--- src/rtl/imem_fetch.sv ---
// Single-entry instruction fetch buffer in front of an instruction SRAM with a bounded-wait fault.
// Optional IMEM_ALIGN_CHK_EN: a misaligned fetch address seen in IDLE faults instead of issuing a read.
module imem_fetch #(
  parameter int ADDR_W  = 30,
  parameter int TIMEOUT = 255
) (
  input  logic              clk,
  input  logic              rst,
  input  logic [31:0]       imem_addr,
  input  logic              inv,
  output logic [31:0]       instr,
  output logic              stall,
  output logic              sram_req,
  output logic [ADDR_W-1:0] sram_addr,
  input  logic              sram_ack,
  input  logic [31:0]       sram_rdata,
  output logic              fetch_err
);

  typedef enum logic [1:0] {
    S_IDLE = 2'd0,
    S_REQ  = 2'd1,
    S_ERR  = 2'd2
  } state_t;

  state_t            r_state;
  logic [31:0]       r_instr;
  logic [29:0]       r_tag;
  logic              r_tag_v;
  logic [29:0]       r_req_tag;
  logic              r_drop;
  logic              r_sram_req;
  logic [ADDR_W-1:0] r_sram_addr;
  logic [15:0]       r_cnt;
  logic              r_fetch_err;

  state_t            w_state_next;
  logic [31:0]       w_instr_next;
  logic [29:0]       w_tag_next;
  logic              w_tag_v_next;
  logic [29:0]       w_req_tag_next;
  logic              w_drop_next;
  logic              w_sram_req_next;
  logic [ADDR_W-1:0] w_sram_addr_next;
  logic [15:0]       w_cnt_next;
  logic              w_fetch_err_next;

  logic              w_hit;
  logic [16:0]       w_cnt_inc;

  assign w_hit     = r_tag_v && (imem_addr[31:2] == r_tag);
  assign w_cnt_inc = {1'b0, r_cnt} + 17'd1;

`ifdef IMEM_ALIGN_CHK_EN
  logic w_misaligned;
  assign w_misaligned = (imem_addr[1:0] != 2'b00);
`else
  logic w_unused_lsb;
  assign w_unused_lsb = ^imem_addr[1:0];
`endif

  assign instr     = r_instr;
  assign stall     = !((r_state == S_IDLE) && w_hit);
  assign sram_req  = r_sram_req;
  assign sram_addr = r_sram_addr;
  assign fetch_err = r_fetch_err;

  always_ff @(posedge clk) begin
    if (rst) begin
      r_state     <= S_IDLE;
      r_instr     <= 32'd0;
      r_tag       <= 30'd0;
      r_tag_v     <= 1'b0;
      r_req_tag   <= 30'd0;
      r_drop      <= 1'b0;
      r_sram_req  <= 1'b0;
      r_sram_addr <= '0;
      r_cnt       <= 16'd0;
      r_fetch_err <= 1'b0;
    end else begin
      r_state     <= w_state_next;
      r_instr     <= w_instr_next;
      r_tag       <= w_tag_next;
      r_tag_v     <= w_tag_v_next;
      r_req_tag   <= w_req_tag_next;
      r_drop      <= w_drop_next;
      r_sram_req  <= w_sram_req_next;
      r_sram_addr <= w_sram_addr_next;
      r_cnt       <= w_cnt_next;
      r_fetch_err <= w_fetch_err_next;
    end
  end

  always_comb begin
    w_state_next     = r_state;
    w_instr_next     = r_instr;
    w_tag_next       = r_tag;
    w_tag_v_next     = r_tag_v;
    w_req_tag_next   = r_req_tag;
    w_drop_next      = r_drop;
    w_sram_req_next  = r_sram_req;
    w_sram_addr_next = r_sram_addr;
    w_cnt_next       = r_cnt;
    w_fetch_err_next = r_fetch_err;

    case (r_state)
      S_IDLE: begin
        if (inv) begin
          w_tag_v_next = 1'b0;
        end
`ifdef IMEM_ALIGN_CHK_EN
        if (w_misaligned) begin
          w_state_next     = S_ERR;
          w_sram_req_next  = 1'b0;
          w_fetch_err_next = 1'b1;
        end else
`endif
        if (!w_hit) begin
          w_state_next     = S_REQ;
          w_sram_req_next  = 1'b1;
          w_sram_addr_next = imem_addr[ADDR_W+1:2];
          w_req_tag_next   = imem_addr[31:2];
          w_cnt_next       = 16'd0;
          w_drop_next      = 1'b0;
        end
      end

      S_REQ: begin
        if (sram_ack) begin
          // Data is always captured; an invalidate seen during the fetch only withholds the tag.
          w_instr_next    = sram_rdata;
          w_tag_next      = r_req_tag;
          w_tag_v_next    = !(r_drop || inv);
          w_drop_next     = 1'b0;
          w_sram_req_next = 1'b0;
          w_state_next    = S_IDLE;
        end else begin
          if (inv) begin
            w_drop_next = 1'b1;
          end
          w_cnt_next = w_cnt_inc[15:0];
          if (w_cnt_inc >= 17'(TIMEOUT)) begin
            w_state_next     = S_ERR;
            w_sram_req_next  = 1'b0;
            w_fetch_err_next = 1'b1;
          end
        end
      end

      S_ERR: begin
        w_sram_req_next  = 1'b0;
        w_fetch_err_next = 1'b1;
      end

      default: begin
        w_state_next = S_IDLE;
      end
    endcase
  end

endmodule

--- config.mk ---
export PLATFORM = asap7
export DESIGN_NAME = imem_fetch
export DESIGN_NICKNAME = d
export VERILOG_FILES = /design/src/rtl/imem_fetch.sv
export SDC_FILE = /design/constraint.sdc
export NUM_CORES = 1
export LEC_CHECK = 0
export BUFFER_PORTS_ARGS = -buffer_cell BUFx2_ASAP7_75t_R
export CORE_UTILIZATION = 25
export CORNER = WC
export CTS_BUF_LIST = BUFx2_ASAP7_75t_R BUFx4_ASAP7_75t_R BUFx8_ASAP7_75t_R
export DETAILED_ROUTE_END_ITERATION = 6
export PLACE_DENSITY_LB_ADDON = 0.3
export SLEW_MARGIN = 20
export SYNTH_ARGS = -nofsm -noshare
export SYNTH_HDL_FRONTEND = slang
export SYNTH_SLANG_ARGS = --single-unit
--- constraint.sdc ---
# times in ps, capacitances in fF
create_clock -name clk -period 480 [get_ports clk]
set_clock_uncertainty 20 [all_clocks]
set_input_delay 72 -clock clk [delete_from_list [all_inputs] [get_ports clk]]
set_output_delay 72 -clock clk [all_outputs]
set_load 1 [all_outputs]
==> impl_metrics.csv, run 1 <==
group,metric,value,unit
run_status,run_status,"complete, but fails checks",
run_status,violations,"setup timing",
routing,antenna_left,0,
synthesis,syn_area_per_cell,0.125,um^2
synthesis,synth-main-ff-cell,"DFFHQNx1",
critical_path,setup.worst_path.end_class,"output pin",
placed_design,gp_congestion,0.532,
global_routing,grt_pass1_wl,2930,um
routing,m2_length,822,um
sta,timing.hold.ws,7.57,ps
sta,setup_ws,-96.9,ps
power_and_ir_drop,power_leakage,1.26,uW
global_routing,busiest_layer,"M2",
global_routing,grtUsagem4,0.0246,
critical_path,critical_path_class,"reg -> out",
floorplan,rows,67,
routing,firstDrtPassIters,4,
floorplan,fp.dieH,20.2,um
sta,rsz0062_at_grt,"true",
cts,clock-sinks,114,
layout,area_delta_synth_final,17.0,%
sta,period_minus_slack,577,ps
routing,viasPerCell,6.50,
sta,slew_violations,0,
global_routing,grt_max_degree,49,
critical_path,r2r_cells,9,
critical_path,required,388,ps
critical_path,path_depth,7,
critical_path,start_kind,"flop",
critical_path,cp_slowest_cell,"DFFHQNx1",
synthesis,syn_area,83.1,um^2
critical_path,r2r_setup_slack,-46,ps
placed_design,hpwl,1340,um
synthesis,synth_top_area_cell,"DFFHQNx1",
floorplan,coreArea,329,um^2
critical_path,crit_top_cell,"AND4x1",
cts,clkTransAtPathRegs,24,ps
critical_path,cp.buffers_inverters,2,
critical_path,timing.rr.start,"r_tag[25]",
sta,setup_viol,50,
global_routing,grt_pass1_vias,5533,
run,cap_violations,0,
power_and_ir_drop,ir_drop,1530,uV
cts,cts_buffer_depth,2,
layout,drive_gt1_frac,0.550,
synthesis,yosysSeqAreaShare,0.400,
sta,worst_pin_slew,157,ps
routing,route.m4.wl,153,um
critical_path,crit_arrival,485,ps
critical_path,crit_path_max_incr_delay,87,ps
critical_path,path_cells,"XOR2x2 -> AND4x1 -> AND4x1 -> AND4x2 -> BUFx6f -> NAND2x2 -> BUFx3",
routing,wl_m3,821,um
placed_design,io_buffers,130,
synthesis,syn_nets,734,
cts,clk_latency,116,ps
layout,ff_latch_area,33.2,um^2
sta,fin_tns_setup,-1837,ps
layout,final_common_cell,"BUFx2",
critical_path,crit_family,"simple AND/OR/NAND/NOR gates",
sta,clock.fmax,1.73,GHz
layout,multi_input_area,36.2,um^2
routing,wl_per_cell,2.12,um
sta,slew_headroom,0.509,
floorplan,die_x,20.2,um
routing,route.detailed.drc,0,
synthesis,netlist.area_leader.share,0.400,
floorplan,die_area,409,um^2
worst_hold_path,min_path_cells,4,
routing,wirelength,1910,um
cts,cts_tree,"built",
critical_path,cp_max_fo,2,
cts,ctsRootBufferMaster,"BUFx4",
floorplan,io_pins,133,
worst_hold_path,hold_start,"rst",
sta,period_share,1.20,
synthesis,ys_ff_latch,114,
global_routing,grt_use_m3,0.102,
global_routing,m2_usage,0.132,
layout,fillers,1508,
synthesis,yosysUniqueCellTypes,34,
global_routing,track_usage,0.0575,
synthesis,async_reset_ff_frac,0,
power_and_ir_drop,cellPowerDensity,5630,nW/um^2
synthesis,yosys-top-cells-area,"DFFHQNx1 40%, OA211x2 14%, BUFx2 9.3%, OR3x1 5.2%, NAND2x1 4.6%",
cts,numCtsBuffers,17,
power_and_ir_drop,power.total,547,uW
synthesis,syn_inst,666,
floorplan,start_util,0.252,
worst_hold_path,hp-class,"in -> reg",
cts,htree_levels,4,
critical_path,crit_path_start,"r_tag[25]",
synthesis,yosys_warnings,1,
layout,final_cell_mix,"185 x BUFx2, 114 x DFFHQNx1, 99 x OA211x2",
layout,num_antenna_cells,0,
routing,route.vias.total,5865,
routing,drt-initial-drc-count,119,
layout,fin_nets,824,
global_routing,grt.overflow.total,0,
sta,hold_violations,0,
-- per-layer routing --
layer  vias up  part of all wire
M1        2343                 -
M2        3153              0.43
M3         273              0.43
M4          94             0.080
M5           2             0.059
M6           0                 0
M7           -                 0
-- repair_timing --
action / 4_1_cts / 5_1_grt
gates cloned: 2 / 0
setup buffers: 4 / 2
pin swaps: 7 / 1
resized for setup: 17 / 12
endpoints found under the hold margin: 6 / 0
hold buffers: 3 / 0
setup endpoints to repair: 30 / 50
-- sequential cells by signal (all words and copies together), names as in the netlist --
name / count
r_tag_v: 1
r_tag: 30
instr: 32
sram_req: 1
r_state: 2
r_cnt: 16
r_drop: 1
fetch_err: 1
sram_addr: 30
-- cell usage after synthesis (all sizes together) (10+ instances only) --
cell	number
AND4	10
OA21	13
OA211	99
OR3	49
DFFHQN	114
OR2	38
NAND2	44
OAI21	11
INV	79
XOR2	18
BUF	134
-- power by group --
| part | total, uW | internal (uW) | switching, uW |
|---|---|---|---|
| registers | 246 | 240 | 5.98 |
| clock network | 208 | 104 | 103 |
| logic | 93.2 | 51.0 | 41.3 |
-- cell type report --
class,count,share of cell area
inverter,79,0.0358
multi-input combinational,339,0.372
clock inverter,15,0.0139
timing repair buffer,205,0.166
sequential,114,0.342
tap,134,0.0402
clock buffer,17,0.0298
-- cells by family (layout without fill, tap and decap cells) --
family / after synthesis / after routing / synth area share
simple gates: 173 / 173 / 0.191
xor+xnor: 21 / 21 / 0.0405
compound gates: 145 / 145 / 0.203
buf+inv: 213 / 316 / 0.166
flops: 114 / 114 / 0.400
-- worst register-to-register path, stage delays in order, from the launching register on --
cell      delay, ps
DFFHQNx1         87
XOR2x2           58
AND4x1           52
AND4x1           50
AND4x2           55
BUFx2            32
BUFx6f           28
NOR2x2           33
BUFx6f           51
OA211x2          51
-- worst paths after layout --
path | endpoint
setup / recovery | stall
hold / removal | r_cnt[1]
setup reg to reg | sram_addr[16]
hold reg to reg | sram_addr[13]
-- metrics by stage --
step | instance area (um^2) | instances | util | worst slack, ps
after floorplan | 83.4 | 666 | - | -9.58
after global routing | 97.2 | 903 | 0.295 | -120
after global placement | 91.4 | 861 | 0.278 | -29.7
final | 97.2 | 903 | 0.295 | -96.9
after detailed placement | 91.4 | 861 | 0.278 | -30.3
after CTS | 96.9 | 902 | 0.294 | -105
(Power assumes the default switching activity.)
==> run 2, diff against run 1 <==
- ABC_AREA: default -> 1
- MAX_ROUTING_LAYER: default -> M5
- PLACE_DENSITY_LB_ADDON: 0.3 -> 0.05
==> impl_metrics.csv, run 2 <==
group,metric,value,unit
run_status,run_status,"complete, but fails checks",
run_status,violations,"setup timing",
layout,drive_gt1_frac,0.523,
cts,cts_buffer_depth,2,
sta,clock.fmax,1.72,GHz
run,cap_violations,0,
power_and_ir_drop,ir_drop,1580,uV
placed_design,numPlacedInstances,922,
synthesis,ys_ff_latch,114,
critical_path,reg2reg_to,"r_cnt[7]",
global_routing,busiest_layer,"M2",
layout,fillers,1648,
floorplan,die_x,20.2,um
power_and_ir_drop,power_switching,153,uW
layout,num_antenna_cells,0,
critical_path,required,388,ps
sta,fin_tns_setup,-2195,ps
floorplan,coreArea,322,um^2
cts,numCtsBuffers,17,
routing,route.vias.total,6464,
critical_path,critical_path_class,"reg -> out",
critical_path,start_kind,"flop",
routing,viasPerCell,5.92,
power_and_ir_drop,power.share.clock,0.374,
floorplan,die_area,406,um^2
global_routing,m2_usage,0.156,
sta,slew_violations,0,
cts,clk_latency,114,ps
cts,clock-sinks,114,
routing,antenna_left,0,
sta,setup_ws,-103,ps
global_routing,grtUsagem4,0.0187,
global_routing,grt_pass1_wl,3370,um
power_and_ir_drop,power_leakage,1.47,uW
critical_path,cp_max_fo,2,
synthesis,netlist.area_leader.share,0.404,
synthesis,yosysSeqAreaShare,0.404,
synthesis,yosysUniqueCellTypes,31,
power_and_ir_drop,internal_power,444,uW
synthesis,yosys_warnings,1,
worst_hold_path,min_to,"sram_addr[8]",
sta,hold_violations,0,
critical_path,r2r_cells,12,
routing,wl_per_cell,2.03,um
floorplan,fp.dieH,20.2,um
cts,cts_tree,"built",
sta,worst_pin_slew,250,ps
sta,slew_headroom,0.219,
cts,clkTransAtPathRegs,24,ps
routing,route.m4.wl,101,um
critical_path,crit_arrival,491,ps
global_routing,grt.overflow.total,0,
floorplan,rows,66,
synthesis,syn_area_per_cell,0.130,um^2
synthesis,synth_common_cells,"114 x DFFHQNx1, 113 x INVx1, 83 x OA21x2, 77 x AOI21x1, 53 x AO21x1",
layout,area_delta_synth_final,41.6,%
synthesis,syn_nets,704,
power_and_ir_drop,p_seq_frac,0.418,
global_routing,grt_use_m3,0.130,
sta,setup_viol,50,
layout,largest_reg_flops,32,
critical_path,setup.worst_path.end_class,"output pin",
synthesis,async_reset_ff_frac,0,
worst_hold_path,hp-class,"in -> reg",
routing,route.detailed.drc,0,
sta,rsz0062_at_grt,"true",
synthesis,synth_most_common_cell,"DFFHQNx1",
power_and_ir_drop,power.total,599,uW
routing,wirelength,2220,um
power_and_ir_drop,pwr-share-comb,0.208,
routing,drt-initial-drc-count,78,
placed_design,gp_congestion,0.557,
synthesis,syn_area,82.4,um^2
worst_hold_path,hold_start,"imem_addr[10]",
critical_path,r2r_setup_slack,-58,ps
power_and_ir_drop,p_sw_frac,0.256,
layout,fin_nets,1016,
floorplan,io_pins,133,
global_routing,grt_pass1_vias,6438,
cts,htree_levels,4,
cts,ctsRootBufferMaster,"BUFx4",
global_routing,track_usage,0.0866,
synthesis,synth-main-ff-cell,"DFFHQNx1",
routing,firstDrtPassIters,3,
placed_design,io_buffers,130,
placed_design,hpwl,1490,um
synthesis,yosys-top-cells-area,"DFFHQNx1 40%, AOI21x1 11%, OA21x2 10%, INVx1 6.0%, AO21x1 5.6%",
worst_hold_path,min_path_cells,4,
critical_path,timing.rr.start,"r_tag[0]",
synthesis,syn_inst,636,
sta,period_minus_slack,583,ps
sta,period_share,1.21,
floorplan,start_util,0.255,
layout,final_cell_mix,"297 x BUFx2, 114 x DFFHQNx1, 112 x INVx1",
power_and_ir_drop,cellPowerDensity,5130,nW/um^2
layout,final_cells,1091,
routing,wl_m3,1030,um
global_routing,grt_max_degree,58,
synthesis,synth_top_area_cell,"DFFHQNx1",
routing,m2_length,1010,um
layout,fin_util,0.362,
layout,final_common_cell,"BUFx2",
==> run 2: changes by cell type in the layout (fill, tap and decap cells not counted), moves of 25 or more <==
| cell | change |
|---|---|
| NAND2x1 | -25 |
| OR3x1 | -41 |
| NOR2x1 | +28 |
| OR2x2 | -33 |
| BUFx2 | +112 |
| INVx1 | +34 |
| OA211x2 | -98 |
| AOI21x1 | +75 |
| OA21x2 | +70 |
| AO21x1 | +46 |
==> run 2: power groups by stage <==
stage	clock network, uW	registers [uW]	logic (uW)
4_1_cts	229	250	119
3_3_place_gp	0	257	98.6
5_1_grt	237	251	132
3_5_place_dp	0	257	99.1
2_1_floorplan	0	257	67.9
6_report	224	250	124
==> run 2: metal layers <==
metal / share of wire / up-vias
M1: - / 2686
M5: 0.036 / 0
M7: 0 / -
M3: 0.46 / 214
M2: 0.46 / 3486
M4: 0.046 / 78
M6: 0 / 0
==> run 2: kinds of logic after synthesis <==
group | Yosys count | share of synthesized area
compound gates | 247 | 0.321
xor+xnor | 12 | 0.0234
buf+inv | 151 | 0.108
simple gates | 112 | 0.143
flops | 114 | 0.404
==> run 2: final cells by class <==
| class | count | area, um^2 | share of cell area |
|---|---|---|---|
| clock buffers | 26 | 4.37 | 0.0375 |
| clock inverters | 4 | 0.248 | 0.00213 |
| inverters | 116 | 5.32 | 0.0456 |
| multi-input cells | 371 | 42.6 | 0.365 |
| flip-flops and latches | 114 | 33.2 | 0.285 |
| well taps | 132 | 3.85 | 0.0330 |
| repair buffers | 326 | 26.7 | 0.229 |
| repair inverters | 2 | 0.306 | 0.00263 |
==> run 2: metrics by stage <==
step / cell area, um^2 / worst slack [ps] / hold slack (ps)
global placement: 96.9 / -17.6 / 61.1
CTS: 112 / -115 / 0.184
finish: 117 / -103 / 9.16
floorplan: 82.4 / 17.5 / 58.5
global route: 117 / -125 / 0.357
detailed placement: 96.9 / -23.6 / 61.9
==> run 2: repair_timing <==
action	4_1_cts	5_1_grt
hold buffers	107	2
setup endpoints to repair	30	51
gates resized for setup	26	43
gates cloned	5	2
setup buffers	10	13
endpoints found under the hold margin	62	2
pin swaps	9	29
==> run 2: how the worst max path moves through the flow <==
stage | start | end | slack, ps | cells after the start
4_1_cts | r_tag[0] | stall | -115 | 8
5_1_grt | r_tag[0] | stall | -125 | 8
6_report | r_tag[0] | stall | -103 | 8
3_3_place_gp | imem_addr[2] | sram_addr[25] | -18 | 10
3_5_place_dp | imem_addr[2] | sram_addr[16] | -24 | 10
2_1_floorplan | r_cnt[0] | fetch_err | 17 | 10
==> run 2: worst max-delay path, cell delays in order (launching register included) <==
cell and delay [ps]:
DFFHQNx1 85, XNOR2x2 60, OR3x1 42, OR3x1 51, NOR2x1 26, NAND2x2 17, BUFx3 29, OR2x2 38
BUFx6f 27
==> run 3, diff against run 2 <==
--- a/config.mk
+++ b/config.mk
@@ -8,5 +8,5 @@
 export ABC_AREA = 1
 export BUFFER_PORTS_ARGS = -buffer_cell BUFx2_ASAP7_75t_R
-export CORE_UTILIZATION = 25
+export CORE_UTILIZATION = 40
 export CORNER = WC
 export CTS_BUF_LIST = BUFx2_ASAP7_75t_R BUFx4_ASAP7_75t_R BUFx8_ASAP7_75t_R
==> constraint.sdc (replaced) <==
# times in ps, capacitances in fF
create_clock -name clk -period 480 [get_ports clk]
set_clock_uncertainty 20 [all_clocks]
set_input_delay 96 -clock clk [delete_from_list [all_inputs] [get_ports clk]]
set_output_delay 96 -clock clk [all_outputs]
set_load 1 [all_outputs]
==> impl_metrics.csv, run 3 (synthesis gave the netlist of run 2 again) <==
group,metric,value,unit
layout,final_cell_mix,"234 x BUFx2, 114 x DFFHQNx1, 112 x INVx1",
global_routing,track_usage,0.110,
critical_path,path_cells,"XNOR2x2 -> OR3x1 -> OR3x1 -> NOR2x1 -> NAND2x2 -> OR2x2 -> BUFx3",
critical_path,r2r_cells,13,
critical_path,critical_path_class,"reg -> out",
placed_design,io_buffers,130,
floorplan,start_util,0.410,
critical_path,crit_arrival,463,ps
placed_design,numPlacedInstances,902,
global_routing,grt_pass1_wl,2900,um
power_and_ir_drop,ir_drop,2150,uV
sta,clock.fmax,1.73,GHz
floorplan,io_pins,133,
routing,route.m4.wl,146,um
critical_path,cp.buffers_inverters,1,
routing,drt-initial-drc-count,113,
layout,num_antenna_cells,0,
run_status,violations,"setup timing",
critical_path,setup.worst_path.end_class,"output pin",
worst_hold_path,min_to,"r_cnt[8]",
global_routing,grt.overflow.total,0,
critical_path,reg2reg_to,"r_cnt[5]",
floorplan,coreArea,201,um^2
routing,route.detailed.drc,0,
layout,area_delta_synth_final,34.8,%
routing,m2_length,784,um
routing,viasPerCell,6.32,
sta,hold_violations,0,
layout,largest_reg_flops,32,
cts,clk_latency,115,ps
worst_hold_path,hold_start,"sram_ack",
floorplan,die_area,267,um^2
sta,slew_violations,0,
cts,htree_levels,4,
critical_path,start_kind,"flop",
critical_path,cp_max_fo,2,
routing,firstDrtPassIters,3,
routing,wl_m3,904,um
layout,final_cells,1012,
placed_design,placed_area,96.5,um^2
sta,timing.hold.ws,8.56,ps
sta,rsz0062_at_grt,"true",
sta,setup_ws,-98.7,ps
global_routing,grt_pass1_vias,6158,
cts,ctsRootBufferMaster,"BUFx4",
sta,period_minus_slack,579,ps
layout,final_common_cell,"BUFx2",
worst_hold_path,hp-class,"in -> reg",
routing,route.vias.total,6398,
cts,numCtsBuffers,17,
sta,setup_viol,50,
routing,wirelength,1920,um
cts,cts_buffer_depth,2,
critical_path,crit_top_cell,"OR3x1",
global_routing,grt_max_degree,58,
critical_path,crit_path_max_incr_delay,84,ps
routing,antenna_left,0,
power_and_ir_drop,power.total,575,uW
floorplan,rows,52,
sta,slew_headroom,0.362,
sta,worst_pin_slew,204,ps
critical_path,r2r_setup_slack,-66,ps
cts,clkTransAtPathRegs,25,ps
run,cap_violations,0,
critical_path,timing.rr.start,"r_tag[0]",
critical_path,required,364,ps
sta,period_share,1.21,
power_and_ir_drop,power_leakage,1.40,uW
floorplan,die_x,16.3,um
run_status,run_status,"complete, but fails checks",
layout,fin_nets,963,
worst_hold_path,min_path_cells,3,
placed_design,gp_congestion,0.594,
layout,fin_util,0.553,
placed_design,hpwl,1310,um
floorplan,fp.dieH,16.3,um
routing,wl_per_cell,1.90,um
layout,fin_area,111,um^2
power_and_ir_drop,cellPowerDensity,5180,nW/um^2
cts,clock-sinks,114,
critical_path,cp_slowest_cell,"DFFHQNx1",
layout,drive_gt1_frac,0.489,
critical_path,crit_family,"simple AND/OR/NAND/NOR gates",
cts,cts_tree,"built",
## run 3: worst min-delay path: cells and delay by family
family,cells,cell delay (ps)
AND/OR/NAND/NOR,1,27
buffers and inverters,1,26
AO/OA/AOI/OAI,1,14
## run 3: area by class of cell
class	count	area, um^2
fillers	1106	89.9
flip-flops and latches	114	33.2
clock inverters	15	1.55
well taps	104	3.03
clock buffers	17	2.90
inverters	116	5.32
multi-input cells	371	41.8
repair inverters	2	0.262
repair buffers	273	22.9
## run 3: what timing repair did
| item | in CTS | in global routing |
|---|---|---|
| hold endpoints to repair | 41 | 0 |
| hold buffers | 41 | 0 |
| endpoints found under the setup margin | 13 | 52 |
| pin swaps | 4 | 27 |
| resized for setup | 14 | 47 |
| cloned | 1 | 5 |
| setup buffers | 5 | 27 |
## run 3: worst max path at each step
stage / startpoint / end / slack [ps] / cells past startpoint
floorplan: imem_addr[2] / stall / 16 / 7
global placement: imem_addr[2] / sram_addr[9] / -37 / 11
detailed placement: imem_addr[2] / sram_addr[6] / -43 / 11
CTS: r_tag[0] / stall / -104 / 7
global route: r_tag[0] / stall / -121 / 7
finish: r_tag[0] / stall / -99 / 7
## run 3: stage by stage
step | setup WS [ps] | TNS (ps)
2_1_floorplan | 15.9 | 0
3_3_place_gp | -36.6 | -1048
3_5_place_dp | -43.3 | -1251
4_1_cts | -104 | -782
5_1_grt | -121 | -3379
6_report | -98.7 | -2514
## run 3: routing by layer
layer,part of all wire,GRT usage,vias up
M4,0.076,0.0285,89
M3,0.47,0.163,300
M7,0,-,-
M2,0.41,0.194,3423
M5,0.044,0.0276,0
M6,0,-,0
M1,-,-,2586
## run 3: power by group
| group | total, uW | switching (uW) | internal (uW) |
|---|---|---|---|
| Sequential | 250 | 9.13 | 241 |
| Clock | 206 | 102 | 104 |
| Combinational | 119 | 55.0 | 62.5 |
| Total | 575 | 166 | 407 |
